`config.mk`:
```
export PLATFORM = ihp-sg13g2
export DESIGN_NAME = log2_multi_pipe
export DESIGN_NICKNAME = d
export VERILOG_FILES = /design/src/rtl/log2_multi_pipe_pkg.sv /design/src/rtl/log2_multi_pipe_rom.sv /design/src/rtl/log2_multi_pipe.sv
export SDC_FILE = /design/constraint.sdc
export NUM_CORES = 1
export LEC_CHECK = 0
export BUFFER_PORTS_ARGS = -buffer_cell sg13g2_buf_4
export CAP_MARGIN = 15
export CORE_MARGIN = 35
export CORE_UTILIZATION = 42
export DETAILED_ROUTE_END_ITERATION = 12
export MAX_ROUTING_LAYER = Metal4
export PLACE_DENSITY = 0.57
export SLEW_MARGIN = 5
export SYNTH_ARGS = -nofsm -noshare
export SYNTH_HDL_FRONTEND = slang
export SYNTH_HIERARCHICAL = 1
export SYNTH_SLANG_ARGS = --single-unit
```
`constraint.sdc`:
```
create_clock -name clock -period 7 [get_ports clock]
set_input_delay 0.7 -clock clock [delete_from_list [all_inputs] [get_ports clock]]
set_output_delay 0.7 -clock clock [all_outputs]
set_load 0.01 [all_outputs]
```
`src/rtl/log2_multi_pipe_pkg.sv`:
```
// Purpose: shared types, constants and saturating arithmetic helpers for the Log2 engine.
// Latency: n/a (package).
// Backpressure: n/a (package).
package log2_multi_pipe_pkg;

  typedef enum logic [2:0] {
    ST_IDLE   = 3'd0,
    ST_NORM   = 3'd1,
    ST_LOOKUP = 3'd2,
    ST_INTERP = 3'd3,
    ST_DONE   = 3'd4
  } state_t;

  localparam logic signed [31:0] MAX_32 = 32'sh7FFF_FFFF;
  localparam logic signed [31:0] MIN_32 = 32'sh8000_0000;

  // log2(1 + k/32) in Q15, k = 0..32
  localparam logic [15:0] LOG2_TABLE [33] = '{
    16'd0,     16'd1455,  16'd2866,  16'd4236,  16'd5568,  16'd6863,  16'd8124,
    16'd9352,  16'd10549, 16'd11716, 16'd12855, 16'd13967, 16'd15054, 16'd16117,
    16'd17156, 16'd18172, 16'd19167, 16'd20142, 16'd21097, 16'd22033, 16'd22951,
    16'd23852, 16'd24735, 16'd25603, 16'd26455, 16'd27291, 16'd28113, 16'd28922,
    16'd29716, 16'd30497, 16'd31266, 16'd32023, 16'd32767
  };

  // 16x16 fractional multiply: (a*b)<<1, saturating the single -1*-1 overflow case.
  function automatic logic [31:0] l_mult(input logic signed [15:0] a,
                                         input logic signed [15:0] b);
    logic signed [31:0] p;
    p = a * b;
    if (a == 16'sh8000 && b == 16'sh8000) return MAX_32;
    return p <<< 1;
  endfunction

  // 32-bit subtract saturating to MIN_32/MAX_32.
  function automatic logic [31:0] l_sub_sat(input logic signed [31:0] a,
                                            input logic signed [31:0] b);
    logic signed [32:0] d;
    d = {a[31], a} - {b[31], b};
    if (d[32] != d[31]) return d[32] ? MIN_32 : MAX_32;
    return d[31:0];
  endfunction

  // 16-bit subtract saturating to 0x8000/0x7FFF.
  function automatic logic [15:0] sub16_sat(input logic signed [15:0] a,
                                            input logic signed [15:0] b);
    logic signed [16:0] d;
    d = {a[15], a} - {b[15], b};
    if (d[16] != d[15]) return d[16] ? 16'h8000 : 16'h7FFF;
    return d[15:0];
  endfunction

endpackage

```
`src/rtl/log2_multi_pipe_rom.sv`:
```
// Purpose: dual-read log2 table, returns entries idx and idx+1 together.
// Latency: 1 cycle (registered outputs).
// Backpressure: none; reads every cycle.
module log2_table_rom
  import log2_multi_pipe_pkg::*;
(
  input  logic        clock,
  input  logic [4:0]  idx,
  output logic [15:0] rd_lo,
  output logic [15:0] rd_hi
);

  logic [5:0] idx_lo;
  logic [5:0] idx_hi;

  assign idx_lo = {1'b0, idx};
  assign idx_hi = idx_lo + 6'd1;

  // Registered read of the two interpolation end points.
  always_ff @(posedge clock) begin
    rd_lo <= LOG2_TABLE[idx_lo];
    rd_hi <= LOG2_TABLE[idx_hi];
  end

endmodule

```
`src/rtl/log2_multi_pipe.sv`:
```
// Purpose: tagged G.729 Log2 / Log2_norm engine, time-shared among callers.
// Latency: max(1, ceil(n/NORM_STEP)) + 3 edges for positive operands, 1 edge for operands <= 0.
// Backpressure: start ignored while busy; no queueing, result held until next accepted start.
module log2_multi_pipe
  import log2_multi_pipe_pkg::*;
#(
  parameter int NORM_STEP = 4,
  parameter int TAG_WIDTH = 3
) (
  input  logic                 clock,
  input  logic                 reset,
  input  logic                 start,
  input  logic                 mode,
  input  logic [31:0]          in,
  input  logic [15:0]          exp_in,
  input  logic [TAG_WIDTH-1:0] tag_in,
  output logic                 busy,
  output logic                 done,
  output logic [15:0]          exponent,
  output logic [15:0]          fraction,
  output logic [TAG_WIDTH-1:0] tag_out,
  output logic                 err
);

  state_t               state;
  logic [31:0]          x;
  logic [15:0]          n;
  logic                 mode_q;
  logic [TAG_WIDTH-1:0] tag_q;
  logic                 interp_ph;
  logic [31:0]          prod;

  logic [3:0]           sh;
  logic [31:0]          x_shift;
  logic                 x_nonpos;
  logic [15:0]          tab_lo;
  logic [15:0]          tab_hi;
  logic [15:0]          tmp;
  logic [31:0]          l_y;

  // Per-cycle shift: leading redundant sign bits below bit 31, capped at NORM_STEP.
  always_comb begin
    logic stop;
    sh   = '0;
    stop = 1'b0;
    for (int j = 0; j < NORM_STEP; j++) begin
      if (!stop && !x[30-j]) sh = sh + 4'd1;
      else                   stop = 1'b1;
    end
  end

  assign x_shift  = x << sh;
  assign x_nonpos = x[31] || (x == 32'd0);

  // Once normalised, x[30] is 1 so x[29:25] is the table index i = x[30:25] - 32.
  log2_table_rom u_rom (
    .clock (clock),
    .idx   (x[29:25]),
    .rd_lo (tab_lo),
    .rd_hi (tab_hi)
  );

  assign tmp = tab_lo - tab_hi;
  assign l_y = l_sub_sat({tab_lo, 16'h0000}, prod);

  // Request FSM: accept, normalise, table read, two-step interpolation, hold result.
  always_ff @(posedge clock) begin
    if (reset) begin
      state     <= ST_IDLE;
      busy      <= 1'b0;
      done      <= 1'b0;
      err       <= 1'b0;
      exponent  <= '0;
      fraction  <= '0;
      tag_out   <= '0;
      x         <= '0;
      n         <= '0;
      mode_q    <= 1'b0;
      tag_q     <= '0;
      interp_ph <= 1'b0;
      prod      <= '0;
    end else begin
      case (state)
        ST_IDLE, ST_DONE: begin
          if (start) begin
            state     <= ST_NORM;
            busy      <= 1'b1;
            done      <= 1'b0;
            err       <= 1'b0;
            x         <= in;
            n         <= mode ? exp_in : 16'd0;
            mode_q    <= mode;
            tag_q     <= tag_in;
            interp_ph <= 1'b0;
          end
        end
        ST_NORM: begin
          if (x_nonpos) begin
            // Non-positive operand: flag it and report a zero result at once.
            state    <= ST_DONE;
            busy     <= 1'b0;
            done     <= 1'b1;
            err      <= 1'b1;
            exponent <= '0;
            fraction <= '0;
            tag_out  <= tag_q;
          end else if (mode_q) begin
            state <= ST_LOOKUP;
          end else begin
            x <= x_shift;
            n <= n + {12'd0, sh};
            if (x_shift[30]) state <= ST_LOOKUP;
          end
        end
        ST_LOOKUP: begin
          state     <= ST_INTERP;
          interp_ph <= 1'b0;
        end
        ST_INTERP: begin
          if (!interp_ph) begin
            // Product registered first to split the multiply from the saturating subtract.
            prod      <= l_mult(tmp, {1'b0, x[24:10]});
            interp_ph <= 1'b1;
          end else begin
            state    <= ST_DONE;
            busy     <= 1'b0;
            done     <= 1'b1;
            err      <= 1'b0;
            fraction <= l_y[31:16];
            exponent <= sub16_sat(16'sd30, n);
            tag_out  <= tag_q;
          end
        end
        default: state <= ST_IDLE;
      endcase
    end
  end

endmodule

```
==> metrics.csv, run 1 <==
metric;value;unit
Overall Global Routing Usage;12.7;%
chip width;405;µm
Sink Count;155;
Post-DRT Antenna Nets;0;
synth unique cells;45;
vias in the first global route;27100;
HP Start;prod[5];
maximum clock path buffer count;3;
IO Port Bufs;92;
Worst-Margin Slew;0.678;ns
worst r2r src;u_rom/rd_hi[1];
first-pass GRT wire length;182000;µm
insertion delay to the later sink of the worst-skew pair;0.30;ns
drt first-iter violations;1542;
vias per cell;6.52;
Post-Syn Area per Cell;11.4;µm²
site row count;87;
Slowest cell on crit path;o21ai_1;
fin crit share;89.6;%
Max FO, Critical Path;8;
Setup crit end kind;flip-flop;
initial antenna violation count;0;
Max-slew headroom;73.0;%
Final min period;6.27;ns
kind of critical path;flip-flop to flip-flop;
flop-to-flop setup slack;0.73;ns
Core ar.;110000;µm²
share of layout cells above drive strength 1;4.59;%
TritonCTS clock tree;done;
fin nets;4278;
status;finished, violations left;
Metal3 wire length;57300;µm
via count;27600;
register area share after synthesis;16.1;%
cells on worst reg2reg path;30;
Metal2 wire length;58400;µm
RSZ-0062 raised after global routing;false;
critical path data arrival time;6.44;ns
largest cells by area after synthesis;dfrbpq_1 (16%), xnor2_1 (11%), nand2_1 (8.0%), o21ai_1 (7.4%), a21oi_1 (6.9%);
Worst Hold Path Cells;2;
synth cell count leaders;nand2_1 (521), nor2_1 (437), o21ai_1 (386);
#FFs+latches synth;155;
dpl hpwl;101000;µm
Hold Path Class;flip-flop to flip-flop;
Synth-to-Final Area Change;4.03;%
multi-input logic area;34100;µm²
Main synth FF type;dfrbpq_1;
cts hold-fix bufs;0;
Placer Congestion;0.632;
GR Overflow Total;0;
max_cap viols;0;
I/O pin count;93;
initial core utilization;42.8;%
Setup TNS Final;0;ns
crit path launch type;flip-flop;
largest net degree at the start of global routing;17;
Metal4 wire length;5320;µm
CTS-repair resized insts;0;
setup violators final;0;
Fmax achieved;160;MHz
CTS root buffer;buf_16;
CP peak stage delay;0.44;ns
post-synthesis cell count;4143;
Synth top area share;16.1;%
Final Max Tran Viols;0;
Synth area leader;dfrbpq_1;
ANT cells;0;
RR Endpoint;prod[31];
Hold Violations, Final;0;
skew final;0.0133;ns
drt pass-1 iters;5;
CTS buffer count;49;
H-tree levels;5;
TAP cells;0;
WHS Endpoint;prod[5];
die area;164000;µm²
synth warn;4;
drt wl/cell;28.6;µm
register area;7590;µm²
clock slew at reported path FFs;0.02;ns
postcts setup bufs;0;
most common cell in the netlist;nand2_1;
DRC;0;
Worst Path Required;7.17;ns
CP dominant cell by count;o21ai_1;
failing checks;fanout limit;
worst hold slack;0.297;ns
drt total wl;121000;µm
max-fanout violation count;1;
die height;405;µm
fillcell total;7126;
Cell Area, Synth;47200;µm²
-- how the worst max path moves through the flow --
| stage | from | endpoint | slack [ns] | cells past startpoint |
|---|---|---|---|---|
| final | u_rom/rd_hi[1] | prod[31] | 0.73 | 30 |
| after global routing | u_rom/rd_lo[0] | prod[31] | 0.11 | 30 |
| after global placement | u_rom/rd_hi[1] | prod[31] | 0.98 | 30 |
| after detailed placement | u_rom/rd_hi[1] | prod[31] | 0.86 | 30 |
| after floorplan | u_rom/rd_hi[0] | prod[31] | 2.12 | 43 |
| after CTS | u_rom/rd_hi[1] | prod[31] | 0.87 | 30 |
-- layout make-up --
type                       count  share of cell area [%]
tie                          157                    2.32
clock buffer                  49                    4.53
inverter                      87                   0.979
clock inverter                 5                  0.0554
multi-input combinational   3385                    69.5
timing repair buffer         388                    7.10
sequential                   155                    15.5
-- worst max-delay path, delay by kind of cell, from the launching register on --
| family | cells | cell delay (ns) |
|---|---|---|
| AOI/OAI and AO/OA | 18 | 3.69 |
| xor gates and xnor gates | 5 | 0.87 |
| and+or+nand+nor | 7 | 1.41 |
| DFF | 1 | 0.21 |
-- sequential cells by signal, indices dropped and copies added (netlist names) --
| signal | count |
|---|---|
| mode_q | 1 |
| state | 3 |
| interp_ph | 1 |
| u_rom/rd_hi | 15 |
| u_rom/rd_lo | 15 |
| n | 16 |
| done | 1 |
| tag_q | 3 |
| err | 1 |
| fraction | 16 |
| prod | 31 |
| exponent | 16 |
| x | 32 |
| busy | 1 |
| tag_out | 3 |
-- metal layers --
layer / global-route usage (%) / vias to the layer above / part of all wire [%]
Metal1: - / 14000 / -
Metal3: 16.0 / 712 / 47
Metal2: 20.9 / 12800 / 48
Metal5: - / - / 0
Metal4: 0.258 / 0 / 4.4
-- metrics by stage --
stage / util, % / area [µm²] / setup slack, ns / cells
final: 44.6 / 49100 / 0.731 / 4226
after floorplan: - / 48300 / 2.12 / 4297
after global placement: 42.5 / 46800 / 0.980 / 4172
after CTS: 44.6 / 49100 / 0.866 / 4226
after detailed placement: 42.5 / 46800 / 0.865 / 4172
after global routing: 44.6 / 49100 / 0.111 / 4226
-- placed cells by master, fill, tap and decap left out, drive strengths merged --
master  count
dfrbpq    155
o21ai     386
or3        17
nand3     178
and3       34
tiehi     155
nand3b     16
nor2      445
tielo       2
buf       437
mux2       65
a21oi     369
a221oi     71
nor4       38
nand4      62
a21o      107
inv        92
nand2     525
xnor2     370
nor3      142
xor2      144
or4        10
a22oi      92
and4       22
and2       90
or2        46
mux4        1
nand2b     91
nor2b      64
-- kinds of logic (layout without fill, tap and decap cells) --
group,after synthesis,count (layout),share of synthesized area [%]
compound gates,1025,1025,21.8
xor+xnor,514,514,15.8
buf+inv,600,529,11.5
flops,155,155,16.1
mux,66,66,2.58
other cells,3,157,0.0461
simple gates,1780,1780,32.1
Power of run 1 is left out: the tool's default activity adds up to more than one toggle a clock period on the data nets, which glitch-free logic cannot reach.
==> run 2: changes to the inputs <==
- ABC_AREA: unset -> 1
- CTS_CLUSTER_DIAMETER: unset -> 40
- SYNTH_HIERARCHICAL: 1 -> unset
==> metrics.csv, run 2 <==
metric;value;unit;change
vias in the first global route;21600;;was 27,100
post-route core utilization;47.7;%;was 44.6%
largest cells by area after synthesis;dfrbpq_1 (20%), nand2_1 (13%), xnor2_1 (10%), nor2_1 (8.9%), xor2_1 (7.6%);;was dfrbpq_1 (16%), xnor2_1 (11%), nand2_1 (8.0%), o21ai_1 (7.4%), a21oi_1 (6.9%)
most frequent cells in the layout;nand2_1 (665), nor2_1 (466), inv_1 (361), a21oi_1 (296), xnor2_1 (264);;was nand2_1 (521), nor2_1 (437), o21ai_1 (386), xnor2_1 (370), a21oi_1 (359)
CTS root buffer;buf_16;;unchanged
most common cell in the netlist;nand2_1;;unchanged
drt first-iter violations;1056;;was 1,542
synth cell count leaders;nand2_1 (665), nor2_1 (466), inv_1 (356);;was nand2_1 (521), nor2_1 (437), o21ai_1 (386)
max-fanout violation count;1;;unchanged
share of layout cells above drive strength 1;6.54;%;was 4.59%
GR Overflow Total;0;;unchanged
via count;21800;;was 27,600
drt wl/cell;23.1;µm;was 28.6 µm
#FFs+latches synth;155;;unchanged
CTS-repair resized insts;0;;unchanged
site row count;78;;was 87
flop-to-flop setup slack;1.72;ns;was 0.73 ns
Setup crit end;prod[31];;unchanged
status;finished, violations left;;unchanged
fin nets;3860;;was 4,278
postcts setup bufs;0;;unchanged
Core ar.;88600;µm²;was 110,000 µm²
CTS buffer count;49;;unchanged
kind of critical path;flip-flop to flip-flop;;unchanged
Synth area leader;dfrbpq_1;;unchanged
first-pass GRT wire length;137000;µm;was 182,000 µm
Hold Violations, Final;0;;unchanged
worst r2r src;u_rom.rd_lo[1];;was u_rom/rd_hi[1]
dpl hpwl;75800;µm;was 101,000 µm
Setup TNS Final;0;ns;unchanged
Max FO, Critical Path;8;;unchanged
Setup crit end kind;flip-flop;;unchanged
most common cell after layout, fill and taps aside;nand2_1;;unchanged
Max-slew headroom;74.2;%;was 73.0%
synth warn;1;;was 4
maximum clock path buffer count;3;;unchanged
Main synth FF type;dfrbpq_1;;unchanged
I/O pin count;93;;unchanged
Worst Path Required;7.19;ns;was 7.17 ns
H-tree levels;5;;unchanged
skew final;0.0279;ns;was 0.0133 ns
failing checks;fanout limit;;unchanged
RR Endpoint;prod[31];;unchanged
initial core utilization;42.9;%;was 42.8%
fin crit share;75.4;%;was 89.6%
largest net degree at the start of global routing;17;;unchanged
Fmax achieved;189;MHz;was 160 MHz
CP startpoint;u_rom.rd_lo[1];;was u_rom/rd_hi[1]
RSZ-0062 raised after global routing;false;;unchanged
drt total wl;88100;µm;was 121,000 µm
max FFs per register;32;;unchanged
initial antenna violation count;0;;unchanged
clock slew at reported path FFs;0.02;ns;about the same
cts hold-fix bufs;0;;unchanged
CP dominant cell by count;nand2_2;;was o21ai_1
Worst-Margin Slew;0.646;ns;was 0.678 ns
TritonCTS clock tree;done;;unchanged
Final Max Tran Viols;0;;unchanged
cells on worst reg2reg path;43;;was 30
setup violators final;0;;unchanged
Hold Path Class;flip-flop to flip-flop;;unchanged
insertion delay to the later sink of the worst-skew pair;0.31;ns;was 0.30 ns
max_cap viols;0;;unchanged
Synth-to-Final Area Change;11.3;%;was 4.03%
drt pass-1 iters;5;;unchanged
biggest regs;x (32), prod (31);;unchanged
ANT cells;0;;unchanged
Sink Count;155;;unchanged
Post-Syn Area per Cell;10.8;µm²;was 11.4 µm²
Overall Global Routing Usage;11.3;%;was 12.7%
crit path launch type;flip-flop;;unchanged
synth unique cells;38;;was 45
Placer Congestion;0.641;;was 0.632
Finished Layout Cells;3808;;was 4,226
Cell Area, Synth;38000;µm²;was 47,200 µm²
die height;371;µm;was 405 µm
Placed Cells;3754;;was 4,172
DRC;0;;unchanged
post-synthesis cell count;3510;;was 4,143
Slowest cell on crit path;xnor2_1;;was o21ai_1
Post-DRT Antenna Nets;0;;unchanged
vias per cell;5.71;;was 6.52
Largest Register;x;;unchanged
chip width;371;µm;was 405 µm
PnR worst setup slack;1.72;ns;was 0.731 ns
critical path data arrival time;5.47;ns;was 6.44 ns
TAP cells;0;;unchanged
pre-CTS WS;1.71;ns;was 0.865 ns
CP peak stage delay;0.33;ns;was 0.44 ns
Synth top area share;20.0;%;was 16.1%
IO Port Bufs;92;;unchanged
Final min period;5.28;ns;was 6.27 ns
register area share after synthesis;20.0;%;was 16.1%
die area;138000;µm²;was 164,000 µm²
[run 2: cell count changes in the layout (fill, tap and decap cells not counted), sizes merged, moves of 48 or more]
cell / change
a21o: -50
a21oi: -70
a221oi: -52
a22oi: -48
buf: -132
inv: +280
mux2: -64
nand2: +206
nand4: -54
nor3: -94
o21ai: -192
xnor2: -106
xor2: +56
[run 2: kinds of logic after synthesis]
group,count (synthesis),share of synthesized area [%]
xor+xnor,464,17.7
other cells,1,0.0191
mux,1,0.0477
buf+inv,533,9.63
compound gates,613,15.7
simple gates,1743,36.9
flops,155,20.0
[run 2: routing by layer]
metal   track usage, %  wire (µm)
Metal2            19.0      44900
Metal3            13.9      40400
Metal4           0.218       2880
Metal5               -          0
[run 2: how the worst min path moves through the flow]
stage	from	endpoint	slack [ns]	cells past startpoint
after floorplan	tag_q[2]	tag_out[2]	0.27	2
after global placement	tag_q[0]	tag_q[0]	0.28	2
after detailed placement	tag_q[0]	tag_q[0]	0.29	2
after CTS	tag_q[0]	tag_q[0]	0.29	2
after global routing	tag_q[1]	tag_q[1]	0.31	2
final	tag_q[0]	tag_q[0]	0.29	2
[run 2: cell type report]
class | instances | area, µm²
clock buffers | 49 | 2220
repair buffers | 256 | 2530
fillers | 5694 | 46300
inverters | 367 | 2050
tie cells | 155 | 1120
flip-flops and latches | 155 | 7590
clock inverters | 5 | 27.2
multi-input cells | 2821 | 26700
[run 2: critical path: cells and delay by family (launching register included)]
family | cells | cell delay [ns]
simple gates | 30 | 2.73
flops | 1 | 0.21
xor+xnor | 9 | 1.66
buf+inv | 3 | 0.49
compound gates | 1 | 0.07
[run 2: metrics by stage]
step	cell area [µm²]	hold slack, ns
after detailed placement	40000	0.286
after CTS	42300	0.292
final	42300	0.287
after global routing	42300	0.307
after floorplan	39100	0.269
after global placement	40000	0.279
Power of run 2 is left out for the same reason.
==> run 3: changes to the inputs <==
- PLACE_DENSITY: 0.57 -> 0.6
- clock period: 7 -> 4.2 ns (I/O delays scaled with it)
==> metrics.csv, run 3 (synthesis results as in run 2) <==
metric;value;unit;change
dpl hpwl;77800;µm;was 75,800 µm
kind of critical path;flip-flop to flip-flop;;unchanged
critical path data arrival time;4.76;ns;was 5.47 ns
RSZ-0062 raised after global routing;true;;was false
Final min period;4.58;ns;was 5.28 ns
most common cell after layout, fill and taps aside;buf_1;;was nand2_1
Max FO, Critical Path;5;;was 8
chip width;371;µm;unchanged
Setup TNS Final;-2.75;ns;was 0 ns
Synth-to-Final Area Change;35.2;%;was 11.3%
via count;25000;;was 21,800
grt Metal2 use;21.4;%;was 19.0%
drt wl/cell;19.5;µm;was 23.1 µm
die area;138000;µm²;unchanged
pre-CTS WS;-0.461;ns;was 1.71 ns
clock slew at reported path FFs;0.02;ns;about the same
CTS root buffer;buf_16;;unchanged
TAP cells;0;;unchanged
Hold Violations, Final;0;;unchanged
most frequent cells in the layout;buf_1 (1,113), nand2_1 (562), nor2_1 (425), inv_1 (353), xnor2_1 (264);;was nand2_1 (665), nor2_1 (466), inv_1 (361), a21oi_1 (296), xnor2_1 (264)
vias per cell;5.14;;was 5.71
status;finished, violations left;;unchanged
CP peak stage delay;0.19;ns;was 0.33 ns
skew final;0.0280;ns;was 0.0279 ns
setup violators final;13;;was 0
Post-DRT Antenna Nets;0;;unchanged
failing checks;fanout limit, setup timing;;was fanout limit
ANT cells;0;;unchanged
Sink Count;155;;unchanged
Fmax achieved;218;MHz;was 189 MHz
Overall Global Routing Usage;12.1;%;was 11.3%
cts hold-fix bufs;0;;unchanged
GR Layer Usage Metal4;0.290;%;was 0.218%
Hold Path Class;flip-flop to flip-flop;;unchanged
vias in the first global route;24300;;was 21,600
crit path launch type;flip-flop;;unchanged
GR Overflow Total;0;;unchanged
drt first-iter violations;1079;;was 1,056
Placer Congestion;0.673;;was 0.641
max FFs per register;32;;unchanged
DRC;0;;unchanged
initial core utilization;42.9;%;unchanged
insertion delay to the later sink of the worst-skew pair;0.31;ns;about the same
Final Max Tran Viols;0;;unchanged
largest net degree at the start of global routing;17;;unchanged
GR Util Metal3;14.1;%;was 13.9%
GRT Max-Usage Layer;Metal2;;unchanged
CTS buffer count;49;;unchanged
fin nets;4908;;was 3,860
Core ar.;88600;µm²;unchanged
Worst Path Required;4.38;ns;was 7.19 ns
Slowest cell on crit path;dfrbpq_2;;was xnor2_1
H-tree levels;5;;unchanged
share of layout cells above drive strength 1;11.5;%;was 6.54%
drt total wl;94500;µm;was 88,100 µm
max_cap viols;0;;unchanged
PnR worst setup slack;-0.383;ns;was 1.72 ns
drt pass-1 iters;5;;unchanged
first-pass GRT wire length;148000;µm;was 137,000 µm
I/O pin count;93;;unchanged
Worst-Margin Slew;0.412;ns;was 0.646 ns
fin crit share;109;%;was 75.4%
IO Port Bufs;92;;unchanged
Setup crit end kind;flip-flop;;unchanged
Largest Register;x;;unchanged
maximum clock path buffer count;3;;unchanged
Max-slew headroom;83.6;%;was 74.2%
CP dominant cell by count;nand2_2;;unchanged
site row count;78;;unchanged
max-fanout violation count;1;;unchanged
die height;371;µm;unchanged
biggest regs;x (32), prod (31);;unchanged
initial antenna violation count;0;;unchanged
TritonCTS clock tree;done;;unchanged
-- run 3: critical path: cells and delay by family (launching register included) --
| family | cells | cell delay (ns) |
|---|---|---|
| buffers and inverters | 13 | 0.92 |
| and+or+nand+nor | 37 | 2.64 |
| AOI/OAI and AO/OA | 3 | 0.23 |
| xor gates and xnor gates | 4 | 0.49 |
| DFF | 1 | 0.19 |
-- run 3: final timing paths --
| kind | startpoint | end | slack (ns) | depth (start not counted) |
|---|---|---|---|---|
| worst max-delay path | u_rom.rd_lo[1] | prod[30] | -0.38 | 57 |
| worst min-delay path | tag_q[1] | tag_q[1] | 0.29 | 2 |
| worst max register to register | u_rom.rd_lo[1] | prod[30] | -0.38 | 57 |
| worst min register to register | tag_q[1] | tag_q[1] | 0.29 | 2 |
-- run 3: final cells by class --
cell class                 count  area, µm²
inverter                     367       2060
multi-input combinational   2821      27500
clock inverter                 5       27.2
timing repair buffer        1304      10800
fill                        5505      37200
sequential                   155       7600
clock buffer                  49       2220
tie                          155       1120
-- run 3: stage by stage --
step / cells / hold slack [ns] / cell area, µm² / utilization, %
after floorplan: 3664 / 0.269 / 39100 / -
after global placement: 4566 / 0.286 / 46300 / 52.3
after detailed placement: 4566 / 0.290 / 46300 / 52.3
after CTS: 4864 / 0.256 / 51000 / 57.5
after global routing: 4856 / 0.229 / 51400 / 58.0
final: 4856 / 0.293 / 51400 / 58.0
-- run 3: timing repair --
item                       4_1_cts  5_1_grt
setup buffers                  249       87
pin swaps                      145      172
resized for setup              141      117
setup endpoints to repair       11       19
-- run 3: layer usage --
layer   vias up  wire, µm
Metal5        -         0
Metal4        0      4460
Metal3      591     40400
Metal2    10600     49600
Metal1    13800         -
Power of run 3 is left out for the same reason.
